<file path="src/rtl/adc_pkg.sv">
// Shared constants, FSM encoding and small helpers for the ADC buffer read side.
// Imported by adc_buffer_reader and col_minmax_reducer.
package adc_pkg;

  localparam int BUF_DEPTH = 2048;
  localparam int P_ADDR_W  = $clog2(BUF_DEPTH);
  localparam int P_DATA_W  = 8;
  localparam int P_COLUMNS = 640;
  localparam int COL_W     = 10;
  localparam int PRE_W     = 10;
  localparam int DEC_W     = 2;

  typedef enum logic [1:0] {
    ST_IDLE  = 2'd0,
    ST_READ  = 2'd1,
    ST_FLUSH = 2'd2,
    ST_DONE  = 2'd3
  } state_t;

  // Zero decimation would mean an empty column, so it is read as one sample per column.
  function automatic logic [DEC_W-1:0] dec_norm(input logic [DEC_W-1:0] d);
    return (d == '0) ? DEC_W'(1) : d;
  endfunction

  // Index of the final sample of a frame: P_COLUMNS*D - 1 (at most 1919, fits the address width).
  function automatic logic [P_ADDR_W-1:0] frame_last(input logic [DEC_W-1:0] d);
    return P_ADDR_W'(P_COLUMNS * int'(d) - 1);
  endfunction

endpackage

</file>
<file path="src/rtl/col_minmax_reducer.sv">
// Folds a stream of unsigned samples into one min/max pair per group of D samples.
// The finished pair and its write strobe are registered and appear the cycle after the D-th sample.
module col_minmax_reducer
  import adc_pkg::*;
(
  input  logic                clk_i,
  input  logic                rst_i,
  input  logic [P_DATA_W-1:0] sample_i,
  input  logic                sample_valid_i,
  input  logic [DEC_W-1:0]    dec_i,
  output logic [P_DATA_W-1:0] min_o,
  output logic [P_DATA_W-1:0] max_o,
  output logic                strobe_o
);

  logic [DEC_W-1:0]    cnt_q;
  logic [P_DATA_W-1:0] min_q, max_q;
  logic [P_DATA_W-1:0] min_d, max_d;
  logic                first, last;

  assign first = (cnt_q == '0);
  assign last  = (cnt_q == dec_i - DEC_W'(1));

  always_comb begin
    min_d = min_q;
    max_d = max_q;
    if (first) begin
      min_d = sample_i;
      max_d = sample_i;
    end else begin
      if (sample_i < min_q) min_d = sample_i;
      if (sample_i > max_q) max_d = sample_i;
    end
  end

  // Stage p2: running extremes and the registered column pair
  always_ff @(posedge clk_i) begin
    if (rst_i) begin
      cnt_q    <= '0;
      min_q    <= '0;
      max_q    <= '0;
      min_o    <= '0;
      max_o    <= '0;
      strobe_o <= 1'b0;
    end else begin
      strobe_o <= 1'b0;
      if (sample_valid_i) begin
        min_q <= min_d;
        max_q <= max_d;
        if (last) begin
          cnt_q    <= '0;
          min_o    <= min_d;
          max_o    <= max_d;
          strobe_o <= 1'b1;
        end else begin
          cnt_q <= cnt_q + DEC_W'(1);
        end
      end
    end
  end

endmodule

</file>
<file path="src/rtl/adc_buffer_reader.sv">
// Reads the frozen ADC capture buffer around the trigger point and writes one
// min/max pair per display column into the VGA column store.
module adc_buffer_reader
  import adc_pkg::*;
(
  input  logic                CLK_64MHZ,
  input  logic                MASTER_RST,
  input  logic                BUF_READY,
  input  logic [P_ADDR_W-1:0] TRIG_ADDR,
  input  logic [PRE_W-1:0]    PRETRIG,
  input  logic [DEC_W-1:0]    DECIMATE,
  output logic [P_ADDR_W-1:0] RAM_ADDR,
  input  logic [P_DATA_W-1:0] RAM_DATA,
  output logic [COL_W-1:0]    COL_ADDR,
  output logic [P_DATA_W-1:0] COL_MIN,
  output logic [P_DATA_W-1:0] COL_MAX,
  output logic                COL_WE,
  output logic                VGA_WRITE_DONE
);

  state_t              state_q;
  logic [P_ADDR_W-1:0] addr_q;
  logic [P_ADDR_W-1:0] rd_cnt_q;
  logic [P_ADDR_W-1:0] last_q;
  logic [DEC_W-1:0]    dec_q;
  logic [COL_W-1:0]    col_q;
  logic                flush_q;
  logic                done_q;
  logic                vld_p0_q;
  logic                vld_p1_q;
  logic                abort;
  logic                red_rst;
  logic                col_we;

  // Losing the buffer mid-frame kills the read pipeline and any half-built column.
  assign abort   = ((state_q == ST_READ) || (state_q == ST_FLUSH)) && !BUF_READY;
  assign red_rst = MASTER_RST || (state_q == ST_IDLE) || abort;

  assign RAM_ADDR       = addr_q;
  assign COL_ADDR       = col_q;
  assign COL_WE         = col_we;
  assign VGA_WRITE_DONE = done_q;

  // Stage p0: address issue and frame control
  always_ff @(posedge CLK_64MHZ) begin
    if (MASTER_RST) begin
      state_q  <= ST_IDLE;
      addr_q   <= '0;
      rd_cnt_q <= '0;
      last_q   <= '0;
      dec_q    <= DEC_W'(1);
      col_q    <= '0;
      flush_q  <= 1'b0;
      done_q   <= 1'b0;
      vld_p0_q <= 1'b0;
      vld_p1_q <= 1'b0;
    end else begin
      // Stage p1: RAM read latency, valid follows the address by one clock
      vld_p1_q <= vld_p0_q && !abort;
      if (col_we) begin
        col_q <= (col_q == COL_W'(P_COLUMNS - 1)) ? '0 : col_q + COL_W'(1);
      end

      case (state_q)
        ST_IDLE: begin
          done_q <= 1'b0;
          if (BUF_READY) begin
            state_q  <= ST_READ;
            dec_q    <= dec_norm(DECIMATE);
            last_q   <= frame_last(dec_norm(DECIMATE));
            addr_q   <= TRIG_ADDR - {1'b0, PRETRIG};
            rd_cnt_q <= '0;
            col_q    <= '0;
            flush_q  <= 1'b0;
            vld_p0_q <= 1'b1;
          end
        end
        ST_READ: begin
          if (!BUF_READY) begin
            state_q  <= ST_IDLE;
            vld_p0_q <= 1'b0;
          end else if (rd_cnt_q == last_q) begin
            state_q  <= ST_FLUSH;
            vld_p0_q <= 1'b0;
            flush_q  <= 1'b0;
          end else begin
            addr_q   <= addr_q + P_ADDR_W'(1);
            rd_cnt_q <= rd_cnt_q + P_ADDR_W'(1);
          end
        end
        ST_FLUSH: begin
          if (!BUF_READY) begin
            state_q <= ST_IDLE;
          end else if (flush_q) begin
            state_q <= ST_DONE;
            done_q  <= 1'b1;
          end else begin
            flush_q <= 1'b1;
          end
        end
        ST_DONE: begin
          if (!BUF_READY) begin
            state_q <= ST_IDLE;
            done_q  <= 1'b0;
          end
        end
        default: begin
          state_q  <= ST_IDLE;
          done_q   <= 1'b0;
          vld_p0_q <= 1'b0;
        end
      endcase
    end
  end

  col_minmax_reducer u_reducer (
    .clk_i          (CLK_64MHZ),
    .rst_i          (red_rst),
    .sample_i       (RAM_DATA),
    .sample_valid_i (vld_p1_q),
    .dec_i          (dec_q),
    .min_o          (COL_MIN),
    .max_o          (COL_MAX),
    .strobe_o       (col_we)
  );

endmodule

</file>
<file path="config.mk">
export PLATFORM = ihp-sg13g2
export DESIGN_NAME = adc_buffer_reader
export DESIGN_NICKNAME = d
export VERILOG_FILES = /design/src/rtl/adc_pkg.sv /design/src/rtl/col_minmax_reducer.sv /design/src/rtl/adc_buffer_reader.sv
export SDC_FILE = /design/constraint.sdc
export NUM_CORES = 1
export LEC_CHECK = 0
export BUFFER_PORTS_ARGS = -buffer_cell sg13g2_buf_2
export CAP_MARGIN = 20
export CORE_MARGIN = 22
export CORE_UTILIZATION = 40
export CTS_CLUSTER_SIZE = 7
export DETAILED_ROUTE_END_ITERATION = 8
export PLACE_DENSITY = 0.71
export SLEW_MARGIN = 20
export SYNTH_ARGS = -nofsm -noshare
export SYNTH_HDL_FRONTEND = slang
export SYNTH_SLANG_ARGS = --single-unit
</file>
<file path="constraint.sdc">
create_clock -name CLK_64MHZ -period 4.7 [get_ports CLK_64MHZ]
set_clock_uncertainty 0.15 [all_clocks]
set_input_delay 0.705 -clock CLK_64MHZ [delete_from_list [all_inputs] [get_ports CLK_64MHZ]]
set_output_delay 0.705 -clock CLK_64MHZ [all_outputs]
set_load 0.01 [all_outputs]
</file>
<file path="ihp-sg13g2_excerpts/config.mk">
# Excerpt of ihp-sg13g2/config.mk
# The design's config.mk overrides what is set with ?=.
export DONT_USE_CELLS += \
sg13g2_lgcp_1 \
sg13g2_sighold \
sg13g2_slgcp_1 \
sg13g2_dfrbp_2
export CORE_MARGIN ?= 17.5
export PLACE_DENSITY ?= 0.65
export MIN_ROUTING_LAYER    ?= Metal2
export MAX_ROUTING_LAYER    ?= Metal5
</file>
<file path="ihp-sg13g2_excerpts/tech.lef">
# Excerpt of ihp-sg13g2/lef/sg13g2_tech.lef
LAYER Metal2
  TYPE ROUTING ;
  DIRECTION VERTICAL ;
  PITCH 0.48 ;
  WIDTH 0.20 ;
END Metal2
LAYER Metal3
  TYPE ROUTING ;
  DIRECTION HORIZONTAL ;
  PITCH 0.42 ;
  WIDTH 0.20 ;
END Metal3
LAYER Metal4
  TYPE ROUTING ;
  DIRECTION VERTICAL ;
  PITCH 0.48 ;
  WIDTH 0.20 ;
END Metal4
LAYER Metal5
  TYPE ROUTING ;
  DIRECTION HORIZONTAL ;
  PITCH 0.42 ;
  WIDTH 0.20 ;
END Metal5
# Excerpt of ihp-sg13g2/lef/sg13g2_stdcell.lef
SITE CoreSite
  CLASS CORE ;
  SIZE 0.48 BY 3.78 ;
END CoreSite
</file>
<file path="ihp-sg13g2_excerpts/setRC.tcl">
# Excerpt of ihp-sg13g2/setRC.tcl
# Resistance in kohm and capacitance in pF, per um of wire. Final timing uses extracted values instead.
set_layer_rc -layer Metal2 -resistance 2.53519E-03 -capacitance 1.69121E-04
set_layer_rc -layer Metal3 -resistance 1.54329E-03 -capacitance 1.82832E-04
set_layer_rc -layer Metal4 -resistance 6.31424E-04 -capacitance 1.66454E-04
set_layer_rc -layer Metal5 -resistance 6.84051E-04 -capacitance 8.57431E-05
set_wire_rc -signal -resistance 2.07259E-03 -capacitance 1.73072E-04
set_wire_rc -clock -resistance 2.48603E-03 -capacitance 1.44812E-04
</file>
<file path="ihp-sg13g2_excerpts/cells.lib">
/* Parts of the Liberty data used for synthesis and timing (excerpt, values as in the source).
   Cells: for some kinds of gate, the type with the most total area after synthesis of run 1. It
   also covers part of the worst setup path after layout of run 1. Some of that path's arcs have
   their delay table, in full. Where several tables fit an arc's edges, the slowest sets its delay;
   tables that set no delay on this path are left out. The other tables are samples, cut to their
   first index points. Everything else is left out. */
/* ihp-sg13g2/lib/sg13g2_stdcell_typ_1p20V_25C.lib */
library (sg13g2_stdcell_typ_1p20V_25C) {
  delay_model : table_lookup;
  capacitive_load_unit (1,pf);
  leakage_power_unit : "1pW";
  time_unit : "1ns";
  voltage_unit : "1V";
  nom_temperature : 25;
  nom_voltage : 1.2;
  operating_conditions (sg13g2_stdcell_typ_1p20V_25C) {
    process : 1;
    temperature : 25;
    voltage : 1.2;
  }
  lu_table_template (TIMING_DELAY_7x7ds1) {
    variable_1 : input_net_transition;
    variable_2 : total_output_net_capacitance;
  }
  power_lut_template (passive_POWER_7x1ds1) {
    variable_1 : input_transition_time;
  }
  cell (sg13g2_a21oi_1) {
    area : 9.072;
    cell_leakage_power : 114.477;
    pin (Y) {
      direction : "output";
      function : "!((A1*A2)+B1)";
    }
    pin (A1) {
      direction : "input";
      capacitance : 0.00301392;
    }
    pin (A2) {
      direction : "input";
      capacitance : 0.00304949;
    }
    pin (B1) {
      direction : "input";
      capacitance : 0.00287829;
    }
  }
  cell (sg13g2_a221oi_1) {
    area : 14.5152;
    pin (Y) {
      direction : "output";
      function : "!((A1*A2)+(B1*B2)+C1)";
      timing () {
        related_pin : "B2";
        timing_sense : negative_unate;
        timing_type : combinational;
        when : "(A1 * !A2 * B1 * !C1)";
        cell_rise (TIMING_DELAY_7x7ds1) {
          index_1 ("0.0186, 0.0966, 0.174, 0.3294, 0.6408, 1.263, 2.5074");
          index_2 ("0.001, 0.0234, 0.039, 0.0648, 0.108, 0.18, 0.3");
          values ( \
            "0.107336, 0.3069, 0.444153, 0.670791, 1.05023, 1.68157, 2.73412", \
            "0.136267, 0.33759, 0.475176, 0.70241, 1.08132, 1.71433, 2.76564", \
            "0.157489, 0.364341, 0.502094, 0.729024, 1.10886, 1.74051, 2.79396", \
            "0.190059, 0.415989, 0.55627, 0.784059, 1.16386, 1.79589, 2.8489", \
            "0.23475, 0.5061, 0.657984, 0.894278, 1.27707, 1.90975, 2.9628", \
            "0.292029, 0.639331, 0.81966, 1.08393, 1.48967, 2.13348, 3.18669", \
            "0.375875, 0.83052, 1.06028, 1.38107, 1.84952, 2.54799, 3.6347" \
          );
        }
      }
    }
    pin (A1) {
      direction : "input";
      capacitance : 0.00296655;
    }
    pin (A2) {
      direction : "input";
      capacitance : 0.00300247;
    }
    pin (B1) {
      direction : "input";
      capacitance : 0.00292453;
    }
    pin (B2) {
      direction : "input";
      capacitance : 0.00302059;
    }
    pin (C1) {
      direction : "input";
      capacitance : 0.0028559;
    }
  }
  cell (sg13g2_dfrbpq_1) {
    area : 48.9888;
    cell_leakage_power : 510.516;
    pin (Q) {
      direction : "output";
      function : "IQ";
    }
    pin (CLK) {
      direction : "input";
      capacitance : 0.00276968;
      internal_power () {
        rise_power (passive_POWER_7x1ds1) {
          index_1 ("0.0186, 0.0966");
          values ( \
            "0.0110468, 0.0106605" \
          );
        }
      }
    }
    pin (D) {
      direction : "input";
      capacitance : 0.00141962;
    }
    pin (RESET_B) {
      direction : "input";
      capacitance : 0.00508666;
    }
    ff (IQ,IQN) {
      clear : "RESET_B'";
      clocked_on : "CLK";
      next_state : "D";
    }
  }
  cell (sg13g2_nand2b_1) {
    area : 9.072;
    pin (Y) {
      direction : "output";
      function : "!(!A_N*B)";
      timing () {
        related_pin : "A_N";
        timing_sense : positive_unate;
        timing_type : combinational;
        cell_fall (TIMING_DELAY_7x7ds1) {
          index_1 ("0.0186, 0.0966, 0.174, 0.3294, 0.6408, 1.263, 2.5074");
          index_2 ("0.001, 0.0234, 0.039, 0.0648, 0.108, 0.18, 0.3");
          values ( \
            "0.0626503, 0.158686, 0.222765, 0.32854, 0.505194, 0.799829, 1.29049", \
            "0.0948581, 0.191487, 0.25572, 0.361616, 0.538731, 0.83314, 1.32399", \
            "0.11484, 0.211766, 0.276001, 0.381948, 0.558875, 0.853438, 1.34449", \
            "0.142651, 0.240671, 0.305152, 0.411212, 0.588038, 0.882696, 1.37386", \
            "0.179495, 0.280579, 0.34457, 0.450354, 0.627321, 0.922105, 1.41301", \
            "0.224471, 0.333789, 0.397423, 0.502937, 0.67897, 0.973889, 1.46451", \
            "0.27708, 0.403655, 0.467955, 0.573956, 0.750569, 1.04411, 1.53455" \
          );
        }
      }
    }
    pin (A_N) {
      direction : "input";
      capacitance : 0.00224218;
    }
    pin (B) {
      direction : "input";
      capacitance : 0.00302537;
    }
  }
  cell (sg13g2_nor2_1) {
    area : 7.2576;
    cell_leakage_power : 82.9235;
    pin (Y) {
      direction : "output";
      function : "!(A+B)";
    }
    pin (A) {
      direction : "input";
      capacitance : 0.00304068;
    }
    pin (B) {
      direction : "input";
      capacitance : 0.00291906;
    }
  }
  cell (sg13g2_nor4_2) {
    area : 21.7728;
    pin (Y) {
      direction : "output";
      function : "!(A+B+C+D)";
      timing () {
        related_pin : "A";
        timing_sense : negative_unate;
        timing_type : combinational;
        cell_rise (TIMING_DELAY_7x7ds1) {
          index_1 ("0.0186, 0.0966, 0.174, 0.3294, 0.6408, 1.263, 2.5074");
          index_2 ("0.001, 0.0468, 0.078, 0.1296, 0.216, 0.36, 0.6");
          values ( \
            "0.111204, 0.386114, 0.570494, 0.875226, 1.38517, 2.23498, 3.65122", \
            "0.13666, 0.41212, 0.597162, 0.9026, 1.41326, 2.26325, 3.67965", \
            "0.153314, 0.431654, 0.616906, 0.92241, 1.43355, 2.28362, 3.69974", \
            "0.175937, 0.465974, 0.651832, 0.95763, 1.47227, 2.31937, 3.73643", \
            "0.202236, 0.523651, 0.715443, 1.02435, 1.53574, 2.3867, 3.80406", \
            "0.226634, 0.61119, 0.819002, 1.14323, 1.66535, 2.51877, 3.93516", \
            "0.251214, 0.738489, 0.981652, 1.3404, 1.89618, 2.77534, 4.20275" \
          );
        }
      }
    }
    pin (A) {
      direction : "input";
      capacitance : 0.00575888;
    }
    pin (B) {
      direction : "input";
      capacitance : 0.00571716;
    }
    pin (C) {
      direction : "input";
      capacitance : 0.00567206;
    }
    pin (D) {
      direction : "input";
      capacitance : 0.00553397;
    }
  }
  cell (sg13g2_o21ai_1) {
    area : 9.072;
    cell_leakage_power : 126.64;
    pin (Y) {
      direction : "output";
      function : "!((A1+A2)*B1)";
    }
    pin (A1) {
      direction : "input";
      capacitance : 0.00337155;
    }
    pin (A2) {
      direction : "input";
      capacitance : 0.0033406;
    }
    pin (B1) {
      direction : "input";
      capacitance : 0.00320963;
    }
  }
}
</file>
# Word level (Yosys, flattened, before mapping)
# Cells that the tools add are included.
[op_classes] n_mul=1 bitwise=1 n_reduce_logical=21 magnitude_cmp=2 mux=37 add_sub_neg=7 n_eq_ne=15
[op_table] operator="$mux W11" count=6
[op_table] operator="$pmux W11 S2" count=2
[op_table] operator="$mux W10" count=4
[op_table] operator="$mux W8" count=4
[op_table] operator="$add A11 B1 Y11 const B" count=2
[op_table] operator="$mux W2" count=8
[op_table] operator="$ne A2 B2 Y1 const B" count=6
[op_table] operator="$reduce_and A4 Y1" count=3
[op_table] operator="$eq A11 B11 Y1" count=1
[op_table] operator="$sub A11 B1 Y11 const B" count=1
[op_table] operator="$sub A11 B10 Y11" count=1
[op_table] operator="$add A10 B1 Y10 const B" count=1
[op_table] operator="$eq A10 B10 Y1 const B" count=1
[op_table] operator="$mux W1" count=9
[op_table] operator="$gt A8 B8 Y1" count=1
[op_table] operator="$lt A8 B8 Y1" count=1
[op_table] operator="$pmux W2 S4" count=1
[op_table] operator="$logic_not A2 Y1" count=3
[op_table] operator="$pmux W1 S3" count=2
[op_table] operator="$reduce_bool A3 Y1" count=2
[op_table] operator="$reduce_and A5 Y1" count=1
[op_table] operator="$eq A2 B2 Y1 const B" count=2
[op_table] operator="$mul A3 B2 Y4 const A" count=1
[op_table] operator="$reduce_and A2 Y1" count=2
[op_table] operator="other kinds (15)" count=19
[word_totals] word_cells=100 inputBits=34 regBits=86

# Depth between registers and ports, before layout
# Gate-level depths: netlist of run 1.
[depth] word_depth=5 ltp_mapped=12 depth_no_buf=9

# Cells and area by module
# A second synthesis of run 1 with hierarchy kept.
[hier_totals] cells_unflattened=581 area_unflattened_um2=8870.2
[by_module_without_submodules] mod="adc_buffer_reader" seq_area_each_um2=2155.5 cells_per_inst=330 instances=1 area_per_inst_um2=4958.5
[by_module_without_submodules] mod="col_minmax_reducer" seq_area_each_um2=1714.6 cells_per_inst=251 instances=1 area_per_inst_um2=3911.8

# Worst setup path before layout of run 1
# OpenSTA, ideal clock, no wires.
[synth_path] kind="in2reg" start="in TRIG_ADDR[0]" end="reg addr_q[10] (netlist: RAM_ADDR[10])" n_path_buf=1 setup_time_ps=138 arrival_ps=1941 slack_ps=2471 path_stages=10 path_cell_list="nand2b_2 > a221oi_1 > o21ai_1 > and3_1 > buf_4 > nor4_2 > o21ai_1 > a21oi_2 > mux2_2 > a221oi_1"
[synth_between] elab_chain_len=3
[synth_lines] item="start: declaration" line="adc_buffer_reader.sv:9" rtl="input logic [P_ADDR_W-1:0] TRIG_ADDR,"
[synth_lines] item="$sub A11 B10 Y11" line="adc_buffer_reader.sv:71" rtl="addr_q <= TRIG_ADDR - {1'b0, PRETRIG};"
[synth_lines] item="$mux W11" line="adc_buffer_reader.sv:67" rtl="if (BUF_READY) begin"
[synth_lines] item="$pmux W11 S2" line="adc_buffer_reader.sv:64" rtl="case (state_q)"
[synth_lines] item="end signal: assignment" line="adc_buffer_reader.sv:71"
[synth_lines] item="end signal: assignment" line="adc_buffer_reader.sv:87" rtl="addr_q <= addr_q + P_ADDR_W'(1);"
[synth_lines] item="end: declaration" line="adc_buffer_reader.sv:22" rtl="logic [P_ADDR_W-1:0] addr_q;"
# Every way passes these cells. The select of a mux whose other input is x is not followed.
# A chain may end at the register's enable or synchronous reset.

# Worst setup path after layout of run 1
[layout_path] start="in TRIG_ADDR[1]" end="reg addr_q[10] (netlist: RAM_ADDR[10])"
# The elaborated chain is that of the path after synthesis.

# Cells and area after synthesis of run 1, for the excerpt's cell types
[synth_cell_usage] cell_type="dfrbpq_1" count=79 area_um2=3870.1
[synth_cell_usage] cell_type="nor2_1" count=73 area_um2=529.8
[synth_cell_usage] cell_type="a21oi_1" count=55 area_um2=499.0
[synth_cell_usage] cell_type="o21ai_1" count=55 area_um2=499.0
[synth_cell_usage] cell_type="a221oi_1" count=14 area_um2=203.2
[synth_cell_usage] cell_type="nand2b_1" count=20 area_um2=181.4
[synth_cell_usage] cell_type="nor4_2" count=2 area_um2=43.5
[synth_cell_usage] cell_type="other types (28)" count=278 area_um2=2812.1
[synth_cell_usage] cell_type="all cells" count=576 area_um2=8638.2

# Slew, load and delay along the final worst setup path of run 1
# With extracted wires. A load is pins plus wire; the timer also models wire resistance, so a delay can differ from the table's value at that load.
[layout_path_start] kind="in2reg" port_arrival_ns=0.7050
[layout_path_arcs] cell_type="buf_2" pins="A->X" edge_in_out="fall->fall" wire_delay_in_ns=0.0001 input_transition_ns=0.0002 fanout=3 output_load_pF=0.0146 cell_delay_ns=0.0705 out_arrival_ns=0.7756
[layout_path_arcs] cell_type="nand2b_1" pins="A_N->Y" edge_in_out="fall->fall" wire_delay_in_ns=0.0001 input_transition_ns=0.0337 fanout=2 output_load_pF=0.0100 cell_delay_ns=0.1076 out_arrival_ns=0.8833
[layout_path_arcs] cell_type="a221oi_1" pins="B2->Y" edge_in_out="fall->rise" wire_delay_in_ns=0.0001 input_transition_ns=0.0707 fanout=3 output_load_pF=0.0116 cell_delay_ns=0.2220 out_arrival_ns=1.1053
[layout_path_arcs] cell_type="a21oi_1" pins="B1->Y" edge_in_out="rise->fall" wire_delay_in_ns=0.0001 input_transition_ns=0.2063 fanout=1 output_load_pF=0.0058 cell_delay_ns=0.0819 out_arrival_ns=1.1873
[layout_path_arcs] cell_type="nand2b_1" pins="A_N->Y" edge_in_out="fall->fall" wire_delay_in_ns=0.0000 input_transition_ns=0.0689 fanout=7 output_load_pF=0.0302 cell_delay_ns=0.2075 out_arrival_ns=1.3949
[layout_path_arcs] cell_type="nor4_2" pins="A->Y" edge_in_out="fall->rise" wire_delay_in_ns=0.0003 input_transition_ns=0.1816 fanout=3 output_load_pF=0.0166 cell_delay_ns=0.2492 out_arrival_ns=1.6444
[layout_path_arcs] cell_type="o21ai_1" pins="A1->Y" edge_in_out="rise->fall" wire_delay_in_ns=0.0004 input_transition_ns=0.1962 fanout=1 output_load_pF=0.0063 cell_delay_ns=0.1214 out_arrival_ns=1.7662
[layout_path_arcs] cell_type="a21oi_2" pins="A2->Y" edge_in_out="fall->rise" wire_delay_in_ns=0.0000 input_transition_ns=0.0738 fanout=2 output_load_pF=0.0142 cell_delay_ns=0.1102 out_arrival_ns=1.8765
[layout_path_arcs] cell_type="mux2_2" pins="S->X" edge_in_out="rise->fall" wire_delay_in_ns=0.0002 input_transition_ns=0.0870 fanout=1 output_load_pF=0.0048 cell_delay_ns=0.1957 out_arrival_ns=2.0724
[layout_path_arcs] cell_type="a221oi_1" pins="A2->Y" edge_in_out="fall->rise" wire_delay_in_ns=0.0000 input_transition_ns=0.0393 fanout=1 output_load_pF=0.0032 cell_delay_ns=0.1465 out_arrival_ns=2.2190
[layout_capture] arrival_ns=2.2191 t_required_ns=4.6959 slack_ns=2.4769

==> results of run 1 <==
-- metrics by stage --
stage               setup slack (ps)  instance area [sq um]
floorplan                       2470                   9200
global placement                2280                   9690
detailed placement              2200                   9690
CTS                             2500                  10400
global route                    2340                  10400
finish                          2480                  10400
-- layout make-up --
cell class                 count  area share (%)
multi-input combinational    418            40.0
sequential                    79            37.0
timing repair buffer         101            8.27
clock buffer                  17            7.17
tie                           79            5.49
inverter                      39            2.03
clock inverter                 1          0.0521
-- critical path: cells and delay by family --
| kind | cells | cell delay (ps) |
|---|---|---|
| compound gates | 5 | 680 |
| simple gates | 3 | 570 |
| buf+inv | 1 | 70 |
| mux | 1 | 200 |
-- flip-flops by register name, indices dropped and copies added (netlist names) --
signal and flops:
u_reducer.max_o 8, flush_q 1, rd_cnt_q 11, vld_p1_q 1
u_reducer.min_o 8, u_reducer.max_q 8, u_reducer.min_q 8, VGA_WRITE_DONE 1
u_reducer.cnt_q 2, dec_q 1, COL_ADDR 10, u_reducer.strobe_o 1
vld_p0_q 1, last_q 5, state_q 2, RAM_ADDR 11
-- cells by family (layout without fill, tap and decap cells) --
kind of cell | after synthesis | in the layout | synth area share [%]
AO/OA/AOI/OAI | 137 | 137 | 15.8
XOR/XNOR | 39 | 39 | 6.55
buffers and inverters | 78 | 158 | 6.78
flip-flops | 79 | 79 | 44.8
multiplexers | 17 | 17 | 3.61
other | 1 | 79 | 0.0840
AND/OR/NAND/NOR | 225 | 225 | 22.4
-- layer usage --
| layer | up-vias | share of wire [%] |
|---|---|---|
| Metal1 | 2249 | - |
| Metal2 | 1794 | 56 |
| Metal3 | 58 | 41 |
| Metal4 | 5 | 1.9 |
| Metal5 | - | 0.37 |
-- worst max-delay path by stage --
stage	end	slack [ps]
2_1_floorplan	RAM_ADDR[10]$_SDFFE_PP0P_	2470
3_3_place_gp	RAM_ADDR[10]$_SDFFE_PP0P_	2280
3_5_place_dp	RAM_ADDR[10]$_SDFFE_PP0P_	2200
4_1_cts	RAM_ADDR[10]$_SDFFE_PP0P_	2500
5_1_grt	RAM_ADDR[10]$_SDFFE_PP0P_	2340
6_report	RAM_ADDR[10]$_SDFFE_PP0P_	2480
-- where the power goes --
part / switching [mW] / internal [mW]
Combinational: 0.0839 / 0.0581
Sequential: 0.0108 / 0.932
Clock: 0.213 / 0.509
Total: 0.307 / 1.50
-- synthesized netlist by cell type, drive strengths merged (9+ instances only) --
library cell,n,share of area (%)
o21ai,55,5.8
nand2b,21,2.3
nor3,17,1.8
and2,9,0.95
nor2b,13,1.4
dfrbpq,79,45
mux2,17,3.6
xor2,13,2.2
nor2,73,6.1
nor4,9,1.4
a21oi,57,6.1
buf,39,4.3
nand3,19,2.0
inv,39,2.5
a221oi,14,2.4
nand2,44,3.8
xnor2,26,4.4
==> out/results.txt, run 1 <==
H-Tree Depth - 4
CP Max Fanout - 7
Vias per Instance - 5.59
RR Endpoint - COL_ADDR[2]$_SDFF_PP0_
Max-fanout violation count - 1
Crit path DAT - 2220 ps
Failing checks - fanout limit
Register area - 3870 sq um
Metal3 wire length - 6410 microns
Post-layout nets - 769
Flop2flop setup slack - 2800 ps
Sink Count - 79
Hold path depth - 1
PostCTS Resize Cnt - 0
Slowest-stage cell, CP - nor4_2
Vias in the first global route - 4167
Hold Fails Final Rpt - 0
Metal4 routed WL - 294 microns
YS warnings - 1
Post-route ant nets - 0
Crit. Startpoint - TRIG_ADDR[1]
Worst-Margin Slew - 308 ps
Synth Flop Type - dfrbpq_1
Metal4 GRT Util - 0%
GRT Util Overall - 5.89%
Reg clk slew, reported paths - 30 ps
CP peak stage delay - 250 ps
Crit path time final - 2220 ps
Fin Hold WS - 142 ps
Initial antenna violation count - 0
Area of the core - 21000 sq um
Antenna cell count - 0
Cell Pwr Density - 173 nW/um^2
Clock latency on the worst-skew pair - 300 ps
Gr ovfl total - 0
Die Span X - 191 microns
Slew Limit Fails - 0
Setup violations, final - 0
FMAX - 450 MHz
Hold Path Origin - state_q[1]$_SDFFE_PP0P_
Critical Path RT - 4700 ps
Setup TNS - 0 ps
Reg2reg start - rd_cnt_q[0]$_SDFFE_PP0P_
Number of synthesized register bits - 79
GR Util Metal2 - 15.3%
TAP cells - 0
Most frequent cells in the layout - dfrbpq_1 (79), tiehi (79), nor2_1 (73)
Tot Pwr - 1.81 mW
Area growth from synthesis to layout - 21.0%
Post-detail-place hpwl - 12400 microns
Status - finished, violations left
Number of buffers added on ports - 72
Library cells used by synthesis - 35
Vias - 4106
Die area - 36500 sq um
Clk root buf - buf_8
CTS Buf Count - 17
CTS tree - built
Hold EP - state_q[0]$_SDFFE_PP0P_
Pleak - 710 nW
Wire per inst - 21.2 microns
Clk buf depth - 2
CP Launch Type - input pin
Peak supply drop - 0.00195 V
Dpl cells - 716
Busiest grt layer - Metal2
Final std cells w/o fill - 734
RSZ-0062 raised after global routing - no
Layout cell share with drive strength beyond 1 - 13.5%
Tcrit/Tclk final - 47.3%
Post-CTS Repair Setup Buffers - 0
Hold Crit Class - reg2reg
Initial Utilization - 41.1%
FP Rows - 38
IO Count - 73
Critical path class - in2reg
Routed wire length - 15500 microns
Remaining DRCs - 0
First-pass GRT wire length - 25100 microns
GPL Wtd Cong - 0.518
Syn Inst Count - 576
Slew Limit Headroom - 87.7%
Cell area after synthesis - 8640 sq um
Fill cells - 1235
Hold_buf cts - 0
Max-Cap Viols - 0
R2r worst-path depth - 10
Grt Metal3 use - 8.96%
Wl on Metal2 - 8760 microns
Area of the multi-input gates - 4170 sq um
Chip height - 191 microns
DRT iter0 DRCs - 205
Finished Core Util - 49.7%
Cell chain of the critical path - buf_2, nand2b_1, a221oi_1, a21oi_1, nand2b_1, nor4_2, o21ai_1, a21oi_2, mux2_2, a221oi_1
Largest net degree at the start of global routing - 17
Mean post-synth cell area - 15.0 sq um
Critical path endpoint category - flop
Drt first pass iters - 4
Post-synthesis sequential area ratio - 44.8%
Note: power is estimated with default switching activity, not from simulation.
==> inputs of run 2 (changes only) <==
- PLACE_DENSITY: 0.71 -> 0.73
- clock period: 4.7 -> 1.94 ns (I/O delays scaled with it)
==> run 2 against run 1 <==
Effect of this change:
- the flow still finishes with violations (fanout limit)
- critical path depth up 1
- flip-flop and latch count unchanged
- combinational power rose to 2.5 times the previous value
- clock power up 140%
- die area unchanged
- total power up 140%
- non-clock buffer count up 7
- global-route usage about the same
- count of clock-buffer cells in the layout unchanged
- critical endpoint is now u_reducer.max_o[3]$_SDFFE_PP0P_
- largest cell class unchanged
- largest power group unchanged
==> out/results.txt, run 2 (synthesis gave the netlist of run 1 again) <==
Critical path class - reg2reg
Chip height - 191 microns
Max-fanout violation count - 1
DRT iter0 DRCs - 260
Vias in the first global route - 4189
Clk buf depth - 2
FP Rows - 38
CP Max Fanout - 8
Sink Count - 79
Antenna cell count - 0
Peak supply drop - 0.00491 V
Slew Limit Fails - 0
Fin Hold WS - 36.7 ps
Pleak - 712 nW
Initial antenna violation count - 0
Hold Crit Class - in2reg
FMAX - 574 MHz
Post-detail-place hpwl - 12700 microns
Cell Pwr Density - 417 nW/um^2
RSZ-0062 raised after global routing - no
Fill cells - 1222
Drt first pass iters - 4
Post-route ant nets - 0
WP buf/inv - 2
Hold Fails Final Rpt - 0
GPL Wtd Cong - 0.527
Reg clk slew, reported paths - 30 ps
CTS tree - built
Clk root buf - buf_8
Tcrit/Tclk final - 89.8%
Slew Limit Headroom - 85.1%
Post-CTS Repair Setup Buffers - 0
CP Launch Type - flop
Vias per Instance - 5.67
IO Count - 73
Vias - 4201
Wire per inst - 21.9 microns
Status - finished, violations left
Area of the core - 21000 sq um
Register area - 3870 sq um
CP peak stage delay - 210 ps
Max-Cap Viols - 0
Largest net degree at the start of global routing - 17
GRT Util Overall - 5.93%
Remaining DRCs - 0
Failing checks - fanout limit
CP top delay family - compound AO/OA/AOI/OAI gates
Gr ovfl total - 0
Area of the multi-input gates - 4170 sq um
Worst-Margin Slew - 373 ps
Die Span X - 191 microns
TAP cells - 0
PostCTS Resize Cnt - 0
Post-layout nets - 776
Layout cell share with drive strength beyond 1 - 14.2%
Setup TNS - 0 ps
Routed wire length - 16200 microns
H-Tree Depth - 4
Setup violations, final - 0
Crit path DAT - 1760 ps
Initial Utilization - 41.1%
Clock latency on the worst-skew pair - 290 ps
Die area - 36500 sq um
Most frequent cells in the layout - dfrbpq_1 (79), tiehi (79), buf_2 (76)
Slowest-stage cell, CP - dfrbpq_1
First-pass GRT wire length - 25600 microns
CTS Buf Count - 17
Critical Path RT - 1960 ps
Area growth from synthesis to layout - 21.9%
Cell chain of the critical path - nand2b_1, a221oi_1, o21ai_1, a221oi_1, o21ai_1, nand3_1, buf_1, buf_1, nor2_1, a21oi_1, a21oi_1
Number of buffers added on ports - 72
Hold_buf cts - 0
Critical path endpoint category - flop
Crit path time final - 1740 ps
-- run 2: worst paths after layout --
check / from / endpoint / slack (ps) / depth (start not counted)
worst max register to register: u_reducer.max_q[1]$_SDFFE_PP0P_ / u_reducer.max_o[3]$_SDFFE_PP0P_ / 200 / 11
worst min register to register: vld_p0_q$_SDFFE_PP0P_ / vld_p1_q$_SDFF_PP0_ / 150 / 2
worst min-delay path: RAM_DATA[3] / u_reducer.min_q[3]$_SDFFE_PP0P_ / 40 / 3
worst max-delay path: u_reducer.max_q[1]$_SDFFE_PP0P_ / u_reducer.max_o[3]$_SDFFE_PP0P_ / 200 / 11
-- run 2: where the power goes --
group | switching [mW] | internal [mW]
Sequential | 0.0267 | 2.26
Combinational | 0.210 | 0.147
Clock | 0.520 | 1.23
-- run 2: metrics by stage --
| step | std cells | utilization, % | power (mW) | instance area, sq um | worst slack, ps |
|---|---|---|---|---|---|
| 6_report | 741 | 50.1 | 4.40 | 10500 | 197 |
| 5_1_grt | 741 | 50.1 | 4.53 | 10500 | 40.4 |
| 4_1_cts | 741 | 50.1 | 4.42 | 10500 | 209 |
| 3_5_place_dp | 723 | 46.5 | 2.66 | 9780 | -34.7 |
| 3_3_place_gp | 723 | 46.5 | 2.64 | 9780 | 15.8 |
| 2_1_floorplan | 654 | - | 2.55 | 9200 | 125 |
-- run 2: routing by layer --
layer   vias up  GRT usage (%)  wire length [microns]
Metal5        -              0                      0
Metal3       66           8.82                   6660
Metal4        0         0.0246                    238
Metal1     2258              -                      -
Metal2     1877           15.7                   9300
-- run 2: worst min-delay path, cell delays in order --
cell	delay, ps
buf_2	60
nand2_1	30
a21oi_1	50
-- run 2: layout make-up --
cell class                 instances  share of cell area, %
clock buffer                      17                   7.12
clock inverter                     1                 0.0517
inverter                          39                   2.02
multi-input combinational        418                   39.6
sequential                        79                   36.8
tie                               79                   5.44
timing repair buffer             108                   8.98
==> inputs of run 3 (changes only) <==
--- a/constraint.sdc
+++ b/constraint.sdc
@@ -3,3 +3,3 @@
 set_input_delay 0.291 -clock CLK_64MHZ [delete_from_list [all_inputs] [get_ports CLK_64MHZ]]
 set_output_delay 0.291 -clock CLK_64MHZ [all_outputs]
-set_load 0.01 [all_outputs]
+set_load 0.1 [all_outputs]
==> run 3 against run 2 <==
Effect of this change:
- fmax is 0.57% higher
- critical endpoint is now RAM_ADDR[10]$_SDFFE_PP0P_
- die area stayed put
- sequential power hardly changed
- total power is 4.2% higher
- critical path type is now in2reg
- setup slack better by 10 ps
- first-iteration DRC count is 22% lower
- flip-flop and latch count stayed put
- critical path depth is 1 lower
- via count is 1.1% higher
- final cell count is 3.1% higher
- sequential share of layout area is 0.52 points lower
- the run still ends with fanout limit unresolved
- design area is 1.5% higher
==> out/results.txt, run 3 (synthesis gave the netlist of run 1 again) <==
CP Max Fanout - 3
Crit path DAT - 1740 ps
Critical Path RT - 1950 ps
FMAX - 577 MHz
Hold EP - last_q[9]$_SDFFE_PP0P_
Area growth from synthesis to layout - 23.8%
Clock latency on the worst-skew pair - 300 ps
Layout cell share with drive strength beyond 1 - 14.0%
Slew Limit Fails - 0
Crit path time final - 1730 ps
Cell Pwr Density - 429 nW/um^2
Reg2reg start - RAM_ADDR[0]$_SDFFE_PP0P_
Flop2flop setup slack - 230 ps
Critical path class - in2reg
Number of buffers added on ports - 72
Antenna cell count - 0
Hold_buf cts - 0
Hold Fails Final Rpt - 0
Die Span X - 191 microns
Clk buf depth - 2
Worst-Margin Slew - 358 ps
Hold Crit Class - in2reg
Post-route ant nets - 0
Area of the multi-input gates - 4170 sq um
Post-layout nets - 786
R2r worst-path depth - 8
Largest net degree at the start of global routing - 17
Post-CTS Repair Setup Buffers - 0
Most frequent cells in the layout - tiehi (79), dfrbpq_1 (77), buf_2 (76)
Max-Cap Viols - 0
Wire per inst - 20.9 microns
Vias in the first global route - 4189
FP Rows - 38
CP Launch Type - input pin
Area of the core - 21000 sq um
Reg clk slew, reported paths - 30 ps
Initial antenna violation count - 0
Hold Path Origin - MASTER_RST
GPL Wtd Cong - 0.529
Post-detail-place hpwl - 12700 microns
Gr ovfl total - 0
RSZ-0062 raised after global routing - no
Sink Count - 79
Status - finished, violations left
Max-fanout violation count - 1
Finished Core Util - 50.8%
Critical path endpoint category - flop
GRT Util Overall - 5.94%
Remaining DRCs - 0
IO Count - 73
Clk root buf - buf_8
RR Endpoint - RAM_ADDR[10]$_SDFFE_PP0P_
Setup violations, final - 0
Pleak - 698 nW
Routed wire length - 15900 microns
Initial Utilization - 41.1%
CTS tree - built
CP peak stage delay - 250 ps
WP buf/inv - 1
PostCTS Resize Cnt - 0
Hold path depth - 2
Drt first pass iters - 4
Fill cells - 1219
Slowest-stage cell, CP - a221oi_1
Die area - 36500 sq um
Tot Pwr - 4.58 mW
Slew Limit Headroom - 85.7%
Tcrit/Tclk final - 89.3%
H-Tree Depth - 4
TAP cells - 0
Chip height - 191 microns
CP top delay family - compound AO/OA/AOI/OAI gates
CTS Buf Count - 17
First-pass GRT wire length - 25200 microns
Failing checks - fanout limit
Cell chain of the critical path - buf_2, nand2b_1, a221oi_1, o21ai_1, and3_1, nor4_2, o21ai_1, a21oi_2, mux2_2, a221oi_1
DRT iter0 DRCs - 202
Commonest non-fill, non-tap cell in the layout - tiehi
Vias - 4248
Peak supply drop - 0.00368 V
Register area - 3870 sq um
Vias per Instance - 5.56
run 3: changes by cell type in the layout (fill, tap and decap cells not counted), sizes merged:
cell | before | now
buf | 125 | 148
run 3: layout make-up:
cell class / instances / area share, %
inverters: 39 / 1.99
clock inverters: 1 / 0.0509
tie cells: 79 / 5.36
flip-flops and latches: 79 / 36.2
repair buffers: 118 / 9.43
clock buffers: 30 / 7.89
multi-input cells: 418 / 39.0
run 3: worst max-delay path by stage:
stage | start | endpoint | slack, ps | depth (start not counted)
finish | TRIG_ADDR[1] | RAM_ADDR[10]$_SDFFE_PP0P_ | 210 | 10
floorplan | RAM_ADDR[2]$_SDFFE_PP0P_ | RAM_ADDR[10]$_SDFFE_PP0P_ | 20 | 9
CTS | RAM_ADDR[0]$_SDFFE_PP0P_ | RAM_ADDR[10]$_SDFFE_PP0P_ | 230 | 8
global route | RAM_ADDR[0]$_SDFFE_PP0P_ | RAM_ADDR[10]$_SDFFE_PP0P_ | 80 | 8
detailed placement | TRIG_ADDR[1] | RAM_ADDR[10]$_SDFFE_PP0P_ | -60 | 10
global placement | TRIG_ADDR[1] | RAM_ADDR[10]$_SDFFE_PP0P_ | 10 | 10
run 3: where the power goes:
group	internal [mW]	switching [mW]	total [mW]
Combinational	0.150	0.289	0.439
Clock	1.31	0.547	1.86
Sequential	2.26	0.0265	2.29
Total	3.72	0.863	4.58
run 3: metrics by stage:
step	TNS, ps	instance area [sq um]	worst slack (ps)	std cells	hold WS [ps]
after CTS	0	10700	230	764	19.7
after global routing	0	10700	83.3	764	27.9
after floorplan	0	9210	20.9	654	117
after global placement	0	9840	13.1	732	130
after detailed placement	-61.5	9840	-61.5	733	142
final	0	10700	207	764	26.1
run 3: worst register-to-register path, stage delays in order, from the launching register on:
cell,delay (ps)
dfrbpq_2,220
nand3_1,130
nor2_1,170
and3_1,190
and2_1,150
and4_1,210
o21ai_1,90
a221oi_1,170
a221oi_1,100
run 3: layer usage:
metal	GRT usage [%]	routed length [microns]	vias to the layer above
Metal1	-	-	2298
Metal2	15.5	8790	1866
Metal5	0	0	-
Metal4	0.0985	471	0
Metal3	8.91	6670	84
